==> src/rtl/ccip_c0_rd_line_scheduler_if.sv <==
// Request/issue/response bundle between the AFU read engines, the line scheduler
// and the c0 Tx request formatter.
interface ccip_c0_rd_line_scheduler_if #(
  parameter int unsigned N_REQ = 2,
  parameter int unsigned CNT_W = 10
);
  logic [N_REQ-1:0]   req_valid;
  logic [2*N_REQ-1:0] req_len;
  logic [N_REQ-1:0]   req_ready;
  logic               c0TxAlmFull;
  logic               issue_valid;
  logic [1:0]         issue_len;
  logic [2:0]         issue_src;
  logic               rsp_line_valid;
  logic               drain_req;
  logic               drain_done;
  logic [CNT_W-1:0]   active_lines;
  logic [1:0]         err_sticky;

  modport master (
    output req_valid, req_len, c0TxAlmFull, rsp_line_valid, drain_req,
    input  req_ready, issue_valid, issue_len, issue_src, drain_done, active_lines, err_sticky
  );

  modport slave (
    input  req_valid, req_len, c0TxAlmFull, rsp_line_valid, drain_req,
    output req_ready, issue_valid, issue_len, issue_src, drain_done, active_lines, err_sticky
  );
endinterface

==> src/rtl/ccip_c0_rd_line_scheduler.sv <==
// Round-robin arbiter for the CCI-P c0 read-request channel that bounds the number of
// outstanding lines, rejects unsupported lengths and offers a drain handshake.
module ccip_c0_rd_line_scheduler #(
  parameter int unsigned N_REQ            = 2,
  parameter int unsigned MAX_ACTIVE_LINES = 512,
  parameter logic [3:0]  CL_LEN_SUPPORTED = 4'hB,
  parameter int unsigned CNT_W            = $clog2(MAX_ACTIVE_LINES + 1)
) (
  input logic                           clk,
  input logic                           reset,
  ccip_c0_rd_line_scheduler_if.slave    bus
);

  typedef enum logic [1:0] {StRun, StDrain, StDrained} state_e;

  localparam logic [CNT_W:0] MaxLines = (CNT_W + 1)'(MAX_ACTIVE_LINES);

  state_e           state_q, state_d;
  logic [2:0]       rr_ptr_q, rr_ptr_d;
  logic [CNT_W-1:0] cnt_q, cnt_d;
  logic             issue_valid_q, issue_valid_d;
  logic [1:0]       issue_len_q, issue_len_d;
  logic [2:0]       issue_src_q, issue_src_d;
  logic [1:0]       err_q, err_d;

  logic [N_REQ-1:0] elig, grant;
  logic             found, illegal_seen, rsp_ok;
  logic [2:0]       win_idx;
  logic [1:0]       win_len;
  logic [2:0]       grant_lines;

  function automatic logic [2:0] nlines(input logic [1:0] len);
    case (len)
      2'd0:    nlines = 3'd1;
      2'd1:    nlines = 3'd2;
      2'd3:    nlines = 3'd4;
      default: nlines = 3'd0;
    endcase
  endfunction

  function automatic logic len_legal(input logic [1:0] len);
    len_legal = (len != 2'd2) && CL_LEN_SUPPORTED[len];
  endfunction

  always_comb begin
    elig         = '0;
    illegal_seen = 1'b0;
    for (int i = 0; i < int'(N_REQ); i++) begin
      logic [1:0] len;
      len = bus.req_len[2*i +: 2];
      if (bus.req_valid[i] && !len_legal(len)) illegal_seen = 1'b1;
      // Reset gates eligibility so req_ready drops the instant reset asserts.
      elig[i] = bus.req_valid[i] && len_legal(len) && (state_q == StRun) && !bus.c0TxAlmFull &&
                !reset && (({1'b0, cnt_q} + (CNT_W + 1)'(nlines(len))) <= MaxLines);
    end

    grant   = '0;
    found   = 1'b0;
    win_idx = '0;
    for (int k = 0; k < int'(N_REQ); k++) begin
      int idx;
      idx = int'(rr_ptr_q) + k;
      if (idx >= int'(N_REQ)) idx = idx - int'(N_REQ);
      if (!found && elig[idx]) begin
        found      = 1'b1;
        grant[idx] = 1'b1;
        win_idx    = 3'(idx);
      end
    end

    win_len     = bus.req_len[2*win_idx +: 2];
    grant_lines = found ? nlines(win_len) : 3'd0;

    rr_ptr_d = rr_ptr_q;
    if (found) rr_ptr_d = (int'(win_idx) + 1 >= int'(N_REQ)) ? 3'd0 : win_idx + 3'd1;

    issue_valid_d = found;
    issue_len_d   = found ? win_len : 2'd0;
    issue_src_d   = found ? win_idx : 3'd0;

    // A response with nothing outstanding and no concurrent grant would underflow.
    rsp_ok = bus.rsp_line_valid && ((cnt_q != '0) || found);
    cnt_d  = CNT_W'(({1'b0, cnt_q} + (CNT_W + 1)'(grant_lines)) - (CNT_W + 1)'(rsp_ok));
    err_d  = err_q | {bus.rsp_line_valid && !rsp_ok, illegal_seen};

    state_d = state_q;
    unique case (state_q)
      StRun:     if (bus.drain_req) state_d = StDrain;
      StDrain: begin
        if (!bus.drain_req)                       state_d = StRun;
        else if ((cnt_d == '0) && !issue_valid_q) state_d = StDrained;
      end
      StDrained: if (!bus.drain_req) state_d = StRun;
      default:   state_d = StRun;
    endcase
  end

  always_ff @(posedge clk or posedge reset) begin
    if (reset) begin
      state_q       <= StRun;
      rr_ptr_q      <= '0;
      cnt_q         <= '0;
      issue_valid_q <= 1'b0;
      issue_len_q   <= '0;
      issue_src_q   <= '0;
      err_q         <= '0;
    end else begin
      state_q       <= state_d;
      rr_ptr_q      <= rr_ptr_d;
      cnt_q         <= cnt_d;
      issue_valid_q <= issue_valid_d;
      issue_len_q   <= issue_len_d;
      issue_src_q   <= issue_src_d;
      err_q         <= err_d;
    end
  end

  assign bus.req_ready    = grant;
  assign bus.issue_valid  = issue_valid_q;
  assign bus.issue_len    = issue_len_q;
  assign bus.issue_src    = issue_src_q;
  assign bus.drain_done   = (state_q == StDrained);
  assign bus.active_lines = cnt_q;
  assign bus.err_sticky   = err_q;

endmodule

==> src/flat_wrapper.sv <==
// flat-port wrapper written by rule: the top's interface ports become plain ports
module ccip_c0_rd_line_scheduler_flat 
#(
  parameter int unsigned N_REQ            = 2,
  parameter int unsigned MAX_ACTIVE_LINES = 512,
  parameter logic [3:0]  CL_LEN_SUPPORTED = 4'hB,
  parameter int unsigned CNT_W            = $clog2(MAX_ACTIVE_LINES + 1)
)
  (clk, reset, bus_req_valid, bus_req_len, bus_c0TxAlmFull, bus_rsp_line_valid, bus_drain_req, bus_req_ready, bus_issue_valid, bus_issue_len, bus_issue_src, bus_drain_done, bus_active_lines, bus_err_sticky);
  ccip_c0_rd_line_scheduler_if #(.N_REQ(N_REQ), .CNT_W(CNT_W)) bus_i ();
  input logic clk;
  input logic reset;
  input wire logic [$bits(bus_i.req_valid)-1:0] bus_req_valid;
  input wire logic [$bits(bus_i.req_len)-1:0] bus_req_len;
  input wire logic [$bits(bus_i.c0TxAlmFull)-1:0] bus_c0TxAlmFull;
  input wire logic [$bits(bus_i.rsp_line_valid)-1:0] bus_rsp_line_valid;
  input wire logic [$bits(bus_i.drain_req)-1:0] bus_drain_req;
  output wire logic [$bits(bus_i.req_ready)-1:0] bus_req_ready;
  output wire logic [$bits(bus_i.issue_valid)-1:0] bus_issue_valid;
  output wire logic [$bits(bus_i.issue_len)-1:0] bus_issue_len;
  output wire logic [$bits(bus_i.issue_src)-1:0] bus_issue_src;
  output wire logic [$bits(bus_i.drain_done)-1:0] bus_drain_done;
  output wire logic [$bits(bus_i.active_lines)-1:0] bus_active_lines;
  output wire logic [$bits(bus_i.err_sticky)-1:0] bus_err_sticky;
  assign bus_i.req_valid = bus_req_valid;
  assign bus_i.req_len = bus_req_len;
  assign bus_i.c0TxAlmFull = bus_c0TxAlmFull;
  assign bus_i.rsp_line_valid = bus_rsp_line_valid;
  assign bus_i.drain_req = bus_drain_req;
  assign bus_req_ready = bus_i.req_ready;
  assign bus_issue_valid = bus_i.issue_valid;
  assign bus_issue_len = bus_i.issue_len;
  assign bus_issue_src = bus_i.issue_src;
  assign bus_drain_done = bus_i.drain_done;
  assign bus_active_lines = bus_i.active_lines;
  assign bus_err_sticky = bus_i.err_sticky;
  ccip_c0_rd_line_scheduler #(.N_REQ(N_REQ), .MAX_ACTIVE_LINES(MAX_ACTIVE_LINES), .CL_LEN_SUPPORTED(CL_LEN_SUPPORTED), .CNT_W(CNT_W)) u_core (.clk(clk), .reset(reset), .bus(bus_i));
endmodule
==> config.mk <==
export PLATFORM = ihp-sg13g2
export DESIGN_NAME = ccip_c0_rd_line_scheduler_flat
export DESIGN_NICKNAME = d
export VERILOG_FILES = /design/src/rtl/ccip_c0_rd_line_scheduler_if.sv /design/src/rtl/ccip_c0_rd_line_scheduler.sv /design/src/flat_wrapper.sv
export SDC_FILE = /design/constraint.sdc
export NUM_CORES = 1
export LEC_CHECK = 0
export ABC_AREA = 1
export BUFFER_PORTS_ARGS = -buffer_cell sg13g2_buf_2
export CAP_MARGIN = 25
export CORE_UTILIZATION = 45
export DETAILED_ROUTE_END_ITERATION = 10
export PLACE_DENSITY_LB_ADDON = 0.3
export SKIP_CTS_REPAIR_TIMING = 1
export SLEW_MARGIN = 20
export SYNTH_ARGS = -nofsm -noshare
export SYNTH_HDL_FRONTEND = slang
export SYNTH_SLANG_ARGS = --single-unit
==> constraint.sdc <==
create_clock -name clk -period 7.5 [get_ports clk]
set_input_delay 2.25 -clock clk [delete_from_list [all_inputs] [get_ports clk]]
set_output_delay 2.25 -clock clk [all_outputs]
set_load 0.1 [all_outputs]
# Word-level counts from Yosys, hierarchy flattened
# Cells that the tools add are included.
[totals]
output_inout_bits = 21
reg_bits = 23
inputBits = 11
wordCells = 114
[op_classes]
bitwise = 2
mux = 36
add_sub_neg = 9
reduce_logical = 35
magnitude_cmp = 11
n_eq_ne = 13
shifts = 1
[ops]
columns = ["operator", "count"]
rows = [
  ["$ge 32x1->1 const B", 2],
  ["$ge 32x3->1 const B", 2],
  ["$lt 32x3->1 const B", 2],
  ["$mux 32", 2],
  ["$sub 32x3->32 const B", 1],
  ["$pmux 3 s3", 3],
  ["$add 10x3->11", 2],
  ["$le 11x10->1 const B", 2],
  ["$logic_and 1x1->1", 20],
  ["$mux 3", 5],
  ["$mux 1", 14],
  ["$mux 2", 7],
  ["$add 10x3->10", 1],
  ["$logic_not 10->1", 1],
  ["$reduce_bool 10->1", 1],
  ["$sub 10x1->10", 1],
  ["$add 3x1->4 const B", 2],
  ["$eq 2x1->1 const B", 4],
  ["$eq 2x2->1 const B", 4],
  ["$logic_not 2->1", 4],
  ["$ne 2x2->1 const B", 4],
  ["$logic_not 1->1", 7],
  ["$lt 2x3->1 const B", 2],
  ["$pmux 2 s3", 1],
  ["other kinds (10)", 13],
]

# Depth between registers and ports, before layout
# Gate-level depths: netlist of run 1.
[logic_depth]
ltp_word = 26
mapped_depth = 28

# Worst setup path before layout of run 1
# Ideal clock, no wire load.
[synth_path]
path_kind = "input to output"
start = "in reset"
end = "out bus_req_ready[0]"
n_path_buf = 0
cell_stages = 5
arrival_ns = 3.667
setup_slack_ns = 1.583
cell_sequence = "inv_1 nand3b_1 nor4_1 nand2_1 a21oi_1"
[synth_between]
elab_chain_cells = 10
[synth_lines]
columns = ["element", "line_no", "rtl"]
rows = [
  ["start: declaration", "flat_wrapper.sv:12", "input logic reset;"],
  ["$logic_not 1->1 (*)", "ccip_c0_rd_line_scheduler.sv:54", "!reset && (({1'b0, cnt_q} + (CNT_W + 1)'(nlines(len))) <= MaxLines);"],
  ["$logic_and 1x1->1", "ccip_c0_rd_line_scheduler.sv:53", "elig[i] = bus.req_valid[i] && len_legal(len) && (state_q == StRun) && !bus.c0TxAlmFull &&"],
  ["$logic_and 1x1->1", "ccip_c0_rd_line_scheduler.sv:54", ""],
  ["$mux 1 (not written as such) (3 in a row)", "ccip_c0_rd_line_scheduler.sv:64", "if (!found && elig[idx]) begin"],
  ["$mux 1", "ccip_c0_rd_line_scheduler.sv:64", ""],
  ["$logic_not 1->1", "ccip_c0_rd_line_scheduler.sv:64", ""],
  ["$logic_and 1x1->1", "ccip_c0_rd_line_scheduler.sv:64", ""],
  ["$mux 2 (*)", "ccip_c0_rd_line_scheduler.sv:64", ""],
  ["end: declaration", "flat_wrapper.sv:18", "output wire logic [$bits(bus_i.req_ready)-1:0] bus_req_ready;"],
]
# Every way passes the cells marked *; elsewhere a longest branch is shown, timed or not. The select of a mux whose other input is x is not followed.

# Worst setup path in the final report of run 1
[layout_path]
start = "in bus_req_len[0]"
end = "out bus_req_ready[1]"
[layout_between]
elab_chain_cells = 15
[layout_lines]
columns = ["element", "line_no", "rtl"]
rows = [
  ["start: declaration", "flat_wrapper.sv:14", "input wire logic [$bits(bus_i.req_len)-1:0] bus_req_len;"],
  ["parallel branches: the longest is 7 deep, another holds $add 10x3->11", "-", ""],
  ["$logic_and 1x1->1 (*)", "ccip_c0_rd_line_scheduler.sv:54", ""],
  ["$mux 1 (not written as such) (3 in a row)", "ccip_c0_rd_line_scheduler.sv:64", ""],
  ["$mux 1", "ccip_c0_rd_line_scheduler.sv:64", ""],
  ["$logic_not 1->1", "ccip_c0_rd_line_scheduler.sv:64", ""],
  ["$logic_and 1x1->1", "ccip_c0_rd_line_scheduler.sv:64", ""],
  ["$mux 2 (*)", "ccip_c0_rd_line_scheduler.sv:64", ""],
]
# Mark *: on every way between the ends. The select of a mux whose other input is x is not followed.

==> results of run 1 <==
==> synth_stat cells (all sizes together) <==
cell / instances
nor2b: 8
o21ai: 10
dfrbpq: 21
nand3b: 1
inv: 40
a21o: 2
or2: 1
nand2: 75
nor4: 2
a21oi: 8
nor3: 2
nor2: 32
xnor2: 10
nand2b: 3
nand3: 23
nand4: 1
tielo: 1
xor2: 2
==> where the power goes <==
group | switching, mW | internal, mW | total [mW]
sequential | 0.0323 | 0.204 | 0.236
clock | 0.0267 | 0.0258 | 0.0526
combinational | 0.263 | 0.105 | 0.368
total | 0.322 | 0.334 | 0.657
==> layer usage <==
metal,routed length (um),global-route usage [%],vias to the layer above
Metal1,-,-,850
Metal2,2840,15.2,651
Metal3,2440,9.20,23
Metal4,144,0.257,0
Metal5,0,0,-
==> area by class of cell <==
class | count | area (sq um)
Clock buffer | 5 | 72.6
Clock inverter | 3 | 16.3
Fill cell | 391 | 2750
Inverter | 40 | 232
Multi-Input combinational cell | 180 | 1620
Sequential cell | 21 | 1030
Tie cell | 2 | 14.5
Timing Repair Buffer | 33 | 296
==> state kept, by name, summed over array words and instances (netlist names) <==
name                     count
u_core.bus.issue_src         3
u_core.state_q               2
u_core.bus.issue_len         2
u_core.bus.issue_valid       1
u_core.bus.err_sticky        2
u_core.rr_ptr_q              1
u_core.bus.active_lines     10
==> worst max path at each step <==
stage / end / slack, ns
after floorplan: bus_req_ready[0] / 1.58
after global placement: bus_req_ready[1] / 1.88
after detailed placement: bus_req_ready[1] / 1.90
after CTS: bus_req_ready[1] / 1.89
after global routing: bus_req_ready[1] / 1.73
final: bus_req_ready[1] / 1.90
==> critical path, delay by kind of cell <==
| family | cells | cell delay, ns |
|---|---|---|
| simple gates | 6 | 0.59 |
| buf+inv | 4 | 0.37 |
| compound gates | 1 | 0.13 |
==> through the flow <==
step	worst slack, ns	utilization (%)	std cells	total power, mW
floorplan	1.58	-	243	0.534
global placement	1.88	52.9	276	0.600
detailed placement	1.90	52.9	276	0.606
CTS	1.89	54.4	284	0.662
global route	1.73	54.4	284	0.707
finish	1.90	54.4	284	0.657
==> kinds of logic after synthesis <==
kind of cell | share of synthesized area, %
and+or+nand+nor | 42.9
buffers and inverters | 8.05
DFF | 35.7
AOI/OAI and AO/OA | 7.11
xor gates and xnor gates | 6.04
other | 0.252
==> results.toml, run 1 <==
[worst_hold_path]
min-delay-start = "u_core.bus.err_sticky[1]$_DFF_PP0_"
worstHoldPathCells = 1
holdPathEnd = "u_core.bus.err_sticky[1]$_DFF_PP0_"
min_path_type = "reg -> reg"

[global_route]
grt_pass1_wl_um = 8760
grt_overflow_total = 0
grt_max_degree = 9
grt_use_total_pct = 5.97
antenna_found_initial = 0
grt_pass1_vias = 1561

[worst_setup_path]
crit_arrival_ns = 3.35
reg2reg_depth = 22
r2r_end = "u_core.state_q[0]$_DFFE_PP0P_"
worst-path-max-fanout = 7
r2r_slack_ns = 4.87
crit_path_max_incr_delay_ns = 0.19
crit_path_end_kind = "output pin"
timing.critical_path.cells = "buf_2 -> nor2_1 -> inv_1 -> nand2_1 -> o21ai_1 -> nand3_1 -> nand2_1 -> nand3_1 -> nand2_2 -> inv_1 -> buf_2"
cp-startpoint = "bus_req_len[0]"
worst_ep_required_time_ns = 5.25
crit-reg2reg-launch = "u_core.bus.active_lines[6]$_DFF_PP0_"
startpoint_type = "input port"
crit_type = "in -> out"
crit_path_top_delay_cell = "buf_2"

[yosys]
ys_seq_elements = 21
yosys.area.top_type = "dfrbpq_1"
synth.distinct_cells = 24
syn_inst = 242
synthesis.area_sq_um = 2880
synth_warnings = 1
avgSynthCellArea_sq_um = 11.9
yosys-top-cells-area = "dfrbpq_1 36%, nand2_1 16%, nand3_1 7.2%, inv_1 6.8%, nor2_1 6.0%"
yosysSeqAreaShare_pct = 35.7
synth_top_area_share_pct = 35.7

[cts]
tritoncts = "done"
clkLatencyLatePin_ns = 0.19
root_buffer = "buf_4"
numCtsBuffers = 5
clk_pin_slew_ns = 0.04
htree_levels = 2
cts.sinks = 21
cts_buffer_depth = 2

[sta]
setup_viol = 0
slew_violations = 0
hold_slack_ns = 0.283
hold_viol_final = 0
drv_fanout = 0
tightest_slew_ns = 0.279
fmax_mhz = 178
fin_tns_setup_ns = 0
rsz0062_at_grt = "no"
min_period_ns = 5.60
finalCritPeriodShare_pct = 74.7
relSlewSlack_pct = 88.9
worst_clock_skew_ns = 0.00679

[placement]
port_buffers = 31
dp_hpwl_um = 4430
place.gp.congestion = 0.454
place_area_sq_um = 3190

[layout]
area_growth_syn_to_layout_pct = 13.6
final_cell_mix = "62 x nand2_1, 39 x inv_1, 31 x buf_2"
antenna_cells = 0
layout_commonest_cell = "nand2_1"
nets = 294
stdcell_area_sq_um = 3280
drive_gt1_share_pct = 22.9

[pwr]
p_leak_nw = 179
power_density_nw_per_um2 = 200
peakVddDrop_v = 0.00311

[drt]
drt_iter0_drc = 114
firstDrtPassIters = 4
num_vias = 1524
via_per_inst = 5.37
ant_nets = 0
avgRoutedWirePerCell_um = 19.1
remaining_drc_errors = 0
wl_um = 5420

[run]
maxCapViolCount = 0

[status]
outcome = "finished, final reports clean"

[floorplan]
io_pins = 32
coreArea_sq_um = 6020
tap_cells = 0
start_util_pct = 47.9
chipWidth_um = 115
rows = 20
fp.dieH_um = 115
dieArea_sq_um = 13200
Power figures use the tool's default switching activity.
==> run 2, diff against run 1 <==
--- a/config.mk
+++ b/config.mk
@@ -5,7 +5,7 @@
 export SDC_FILE = /design/constraint.sdc
 export NUM_CORES = 1
 export LEC_CHECK = 0
-export ABC_AREA = 1
+export ABC_AREA = 0
 export BUFFER_PORTS_ARGS = -buffer_cell sg13g2_buf_2
 export CAP_MARGIN = 25
 export CORE_UTILIZATION = 45
==> constraint.sdc (replaced) <==
create_clock -name clk -period 4.9 [get_ports clk]
set_input_delay 1.47 -clock clk [delete_from_list [all_inputs] [get_ports clk]]
set_output_delay 1.47 -clock clk [all_outputs]
set_load 0.1 [all_outputs]
==> results.toml, run 2 <==
[status]
outcome = "finished, final reports clean"

[drt]
num_vias = 1734
via_per_inst = 6.69
remaining_drc_errors = 0
avgRoutedWirePerCell_um = 24.8
wl_um = 6420
drt_iter0_drc = 96
firstDrtPassIters = 4
ant_nets = 0

[placement]
pre_cts_slack_ns = 0.656
dp_cells = 251
place_area_sq_um = 3290
port_buffers = 31
dp_hpwl_um = 5080
place.gp.congestion = 0.504

[pwr]
seqPwrFrac_pct = 41.5
fin_total_pwr_uw = 778
power_density_nw_per_um2 = 230
intPower_uw = 439
p_leak_nw = 200
power_switching_uw = 339
switching_share_pct = 43.6
clock_power_share_pct = 10.1
p_comb_share_pct = 48.4
peakVddDrop_v = 0.00251

[layout]
fin_cells = 259
nets = 269
antenna_cells = 0
fin_util_pct = 52.2
drive_gt1_share_pct = 17.0
nFillCells = 415
seqCellArea_sq_um = 1030
largest_reg_flops = 10
layout_commonest_cell = "buf_2"
stdcell_area_sq_um = 3380
multi_input_area_sq_um = 1800
area_growth_syn_to_layout_pct = 10.9
final_cell_mix = "31 x buf_2, 21 x dfrbpq_1, 20 x nor2_1"

[yosys]
synth_warnings = 1
yosys.area.top_type = "dfrbpq_1"
avgSynthCellArea_sq_um = 14.2
yosysSeqAreaShare_pct = 33.8
synth.distinct_cells = 36
synthesis.area_sq_um = 3050
synth_most_common_cell = "dfrbpq_1"
syn_inst = 215
synth_top_area_share_pct = 33.8
ys_seq_elements = 21
synth_flop_cell = "dfrbpq_1"
yosys-top-cells-area = "dfrbpq_1 34%, a221oi_1 5.7%, nor2_1 4.8%, xnor2_1 3.8%, a21o_1 3.8%"
synthTopCellsByCount = "21 x dfrbpq_1, 20 x nor2_1, 15 x nand2_1"

[sta]
fin_ws_ns = 0.633
finalCritPeriodShare_pct = 87.1
min_period_ns = 4.27
worst_clock_skew_ns = 0.00657
hold_viol_final = 0
slew_violations = 0
fin_tns_setup_ns = 0
drv_fanout = 0
relSlewSlack_pct = 81.1
hold_slack_ns = 0.292
setup_viol = 0
tightest_slew_ns = 0.475
rsz0062_at_grt = "no"
fmax_mhz = 234

[cts]
tritoncts = "done"
cts_buffer_depth = 2
numCtsBuffers = 5
clk_pin_slew_ns = 0.05
htree_levels = 2
clkLatencyLatePin_ns = 0.19
root_buffer = "buf_4"
cts.sinks = 21

[floorplan]
tap_cells = 0
start_util_pct = 47.0
coreArea_sq_um = 6480
io_pins = 32
chipWidth_um = 117
dieArea_sq_um = 13800
fp.dieH_um = 117
rows = 21

[worst_setup_path]
crit_type = "in -> out"
startpoint_type = "input port"
crit_path_top_delay_cell = "nor4_1"
worst-path-max-fanout = 6
crit_arrival_ns = 2.80
crit_path_end_kind = "output pin"
crit_path_max_incr_delay_ns = 0.43
timing.critical_path.cells = "buf_2 -> or4_1 -> nor4_1 -> and2_1 -> and2_1 -> a221oi_1 -> buf_2"
worst_ep_required_time_ns = 3.43

[global_route]
grt_overflow_total = 0
antenna_found_initial = 0
grt_pass1_vias = 1710
grt_pass1_wl_um = 10100
grt_use_total_pct = 6.49
grt_max_degree = 9

[run]
maxCapViolCount = 0

[worst_hold_path]
min_path_type = "reg -> reg"
run 2: layer usage:
metal | vias to the layer above | GRT usage [%] | wire length (um)
Metal1 | 883 | - | -
Metal2 | 784 | 15.7 | 3140
Metal3 | 65 | 10.8 | 2970
Metal4 | 2 | 0 | 306
Metal5 | - | 0 | 4
run 2: layout make-up:
class / instances / share of cell area [%]
multi-input cells: 171 / 53.3
clock buffers: 5 / 2.15
inverters: 15 / 2.47
tie cells: 2 / 0.430
clock inverters: 3 / 0.483
flip-flops and latches: 21 / 30.5
repair buffers: 42 / 10.7
run 2: critical path: cells and delay by family:
kind	cells	cell delay (ns)
compound gates	1	0.04
buf+inv	2	0.29
simple gates	4	1.01
run 2: worst paths after layout:
path,startpoint,endpoint,slack [ns],cells after the start
min,u_core.bus.err_sticky[1]$_DFF_PP0_,u_core.bus.err_sticky[1]$_DFF_PP0_,0.29,1
max,bus_c0TxAlmFull,bus_req_ready[1],0.63,7
min in group asynchronous,reset,u_core.bus.issue_src[1]$_DFF_PP0_,1.56,2
max reg2reg,u_core.bus.active_lines[1]$_DFF_PP0_,u_core.state_q[1]$_DFFE_PP0P_,2.03,14
max in group asynchronous,reset,u_core.bus.issue_valid$_DFF_PP0_,2.90,4
min reg2reg,u_core.bus.err_sticky[1]$_DFF_PP0_,u_core.bus.err_sticky[1]$_DFF_PP0_,0.29,1
run 2: power groups by stage:
| stage | registers, mW | logic [mW] | clock network, mW |
|---|---|---|---|
| 3_5_place_dp | 0.325 | 0.376 | 0 |
| 2_1_floorplan | 0.446 | 0.202 | 0 |
| 4_1_cts | 0.322 | 0.378 | 0.0806 |
| 6_report | 0.323 | 0.377 | 0.0789 |
| 3_3_place_gp | 0.324 | 0.375 | 0 |
| 5_1_grt | 0.327 | 0.407 | 0.0875 |
run 2: kinds of logic after synthesis:
kind of cell    after synthesis  synth area share (%)
flops                        21                  33.8
compound gates               46                  17.3
xor+xnor                      8                  3.81
buf+inv                      22                  6.85
other cells                   1                 0.238
simple gates                114                  36.2
mux                           3                  1.85
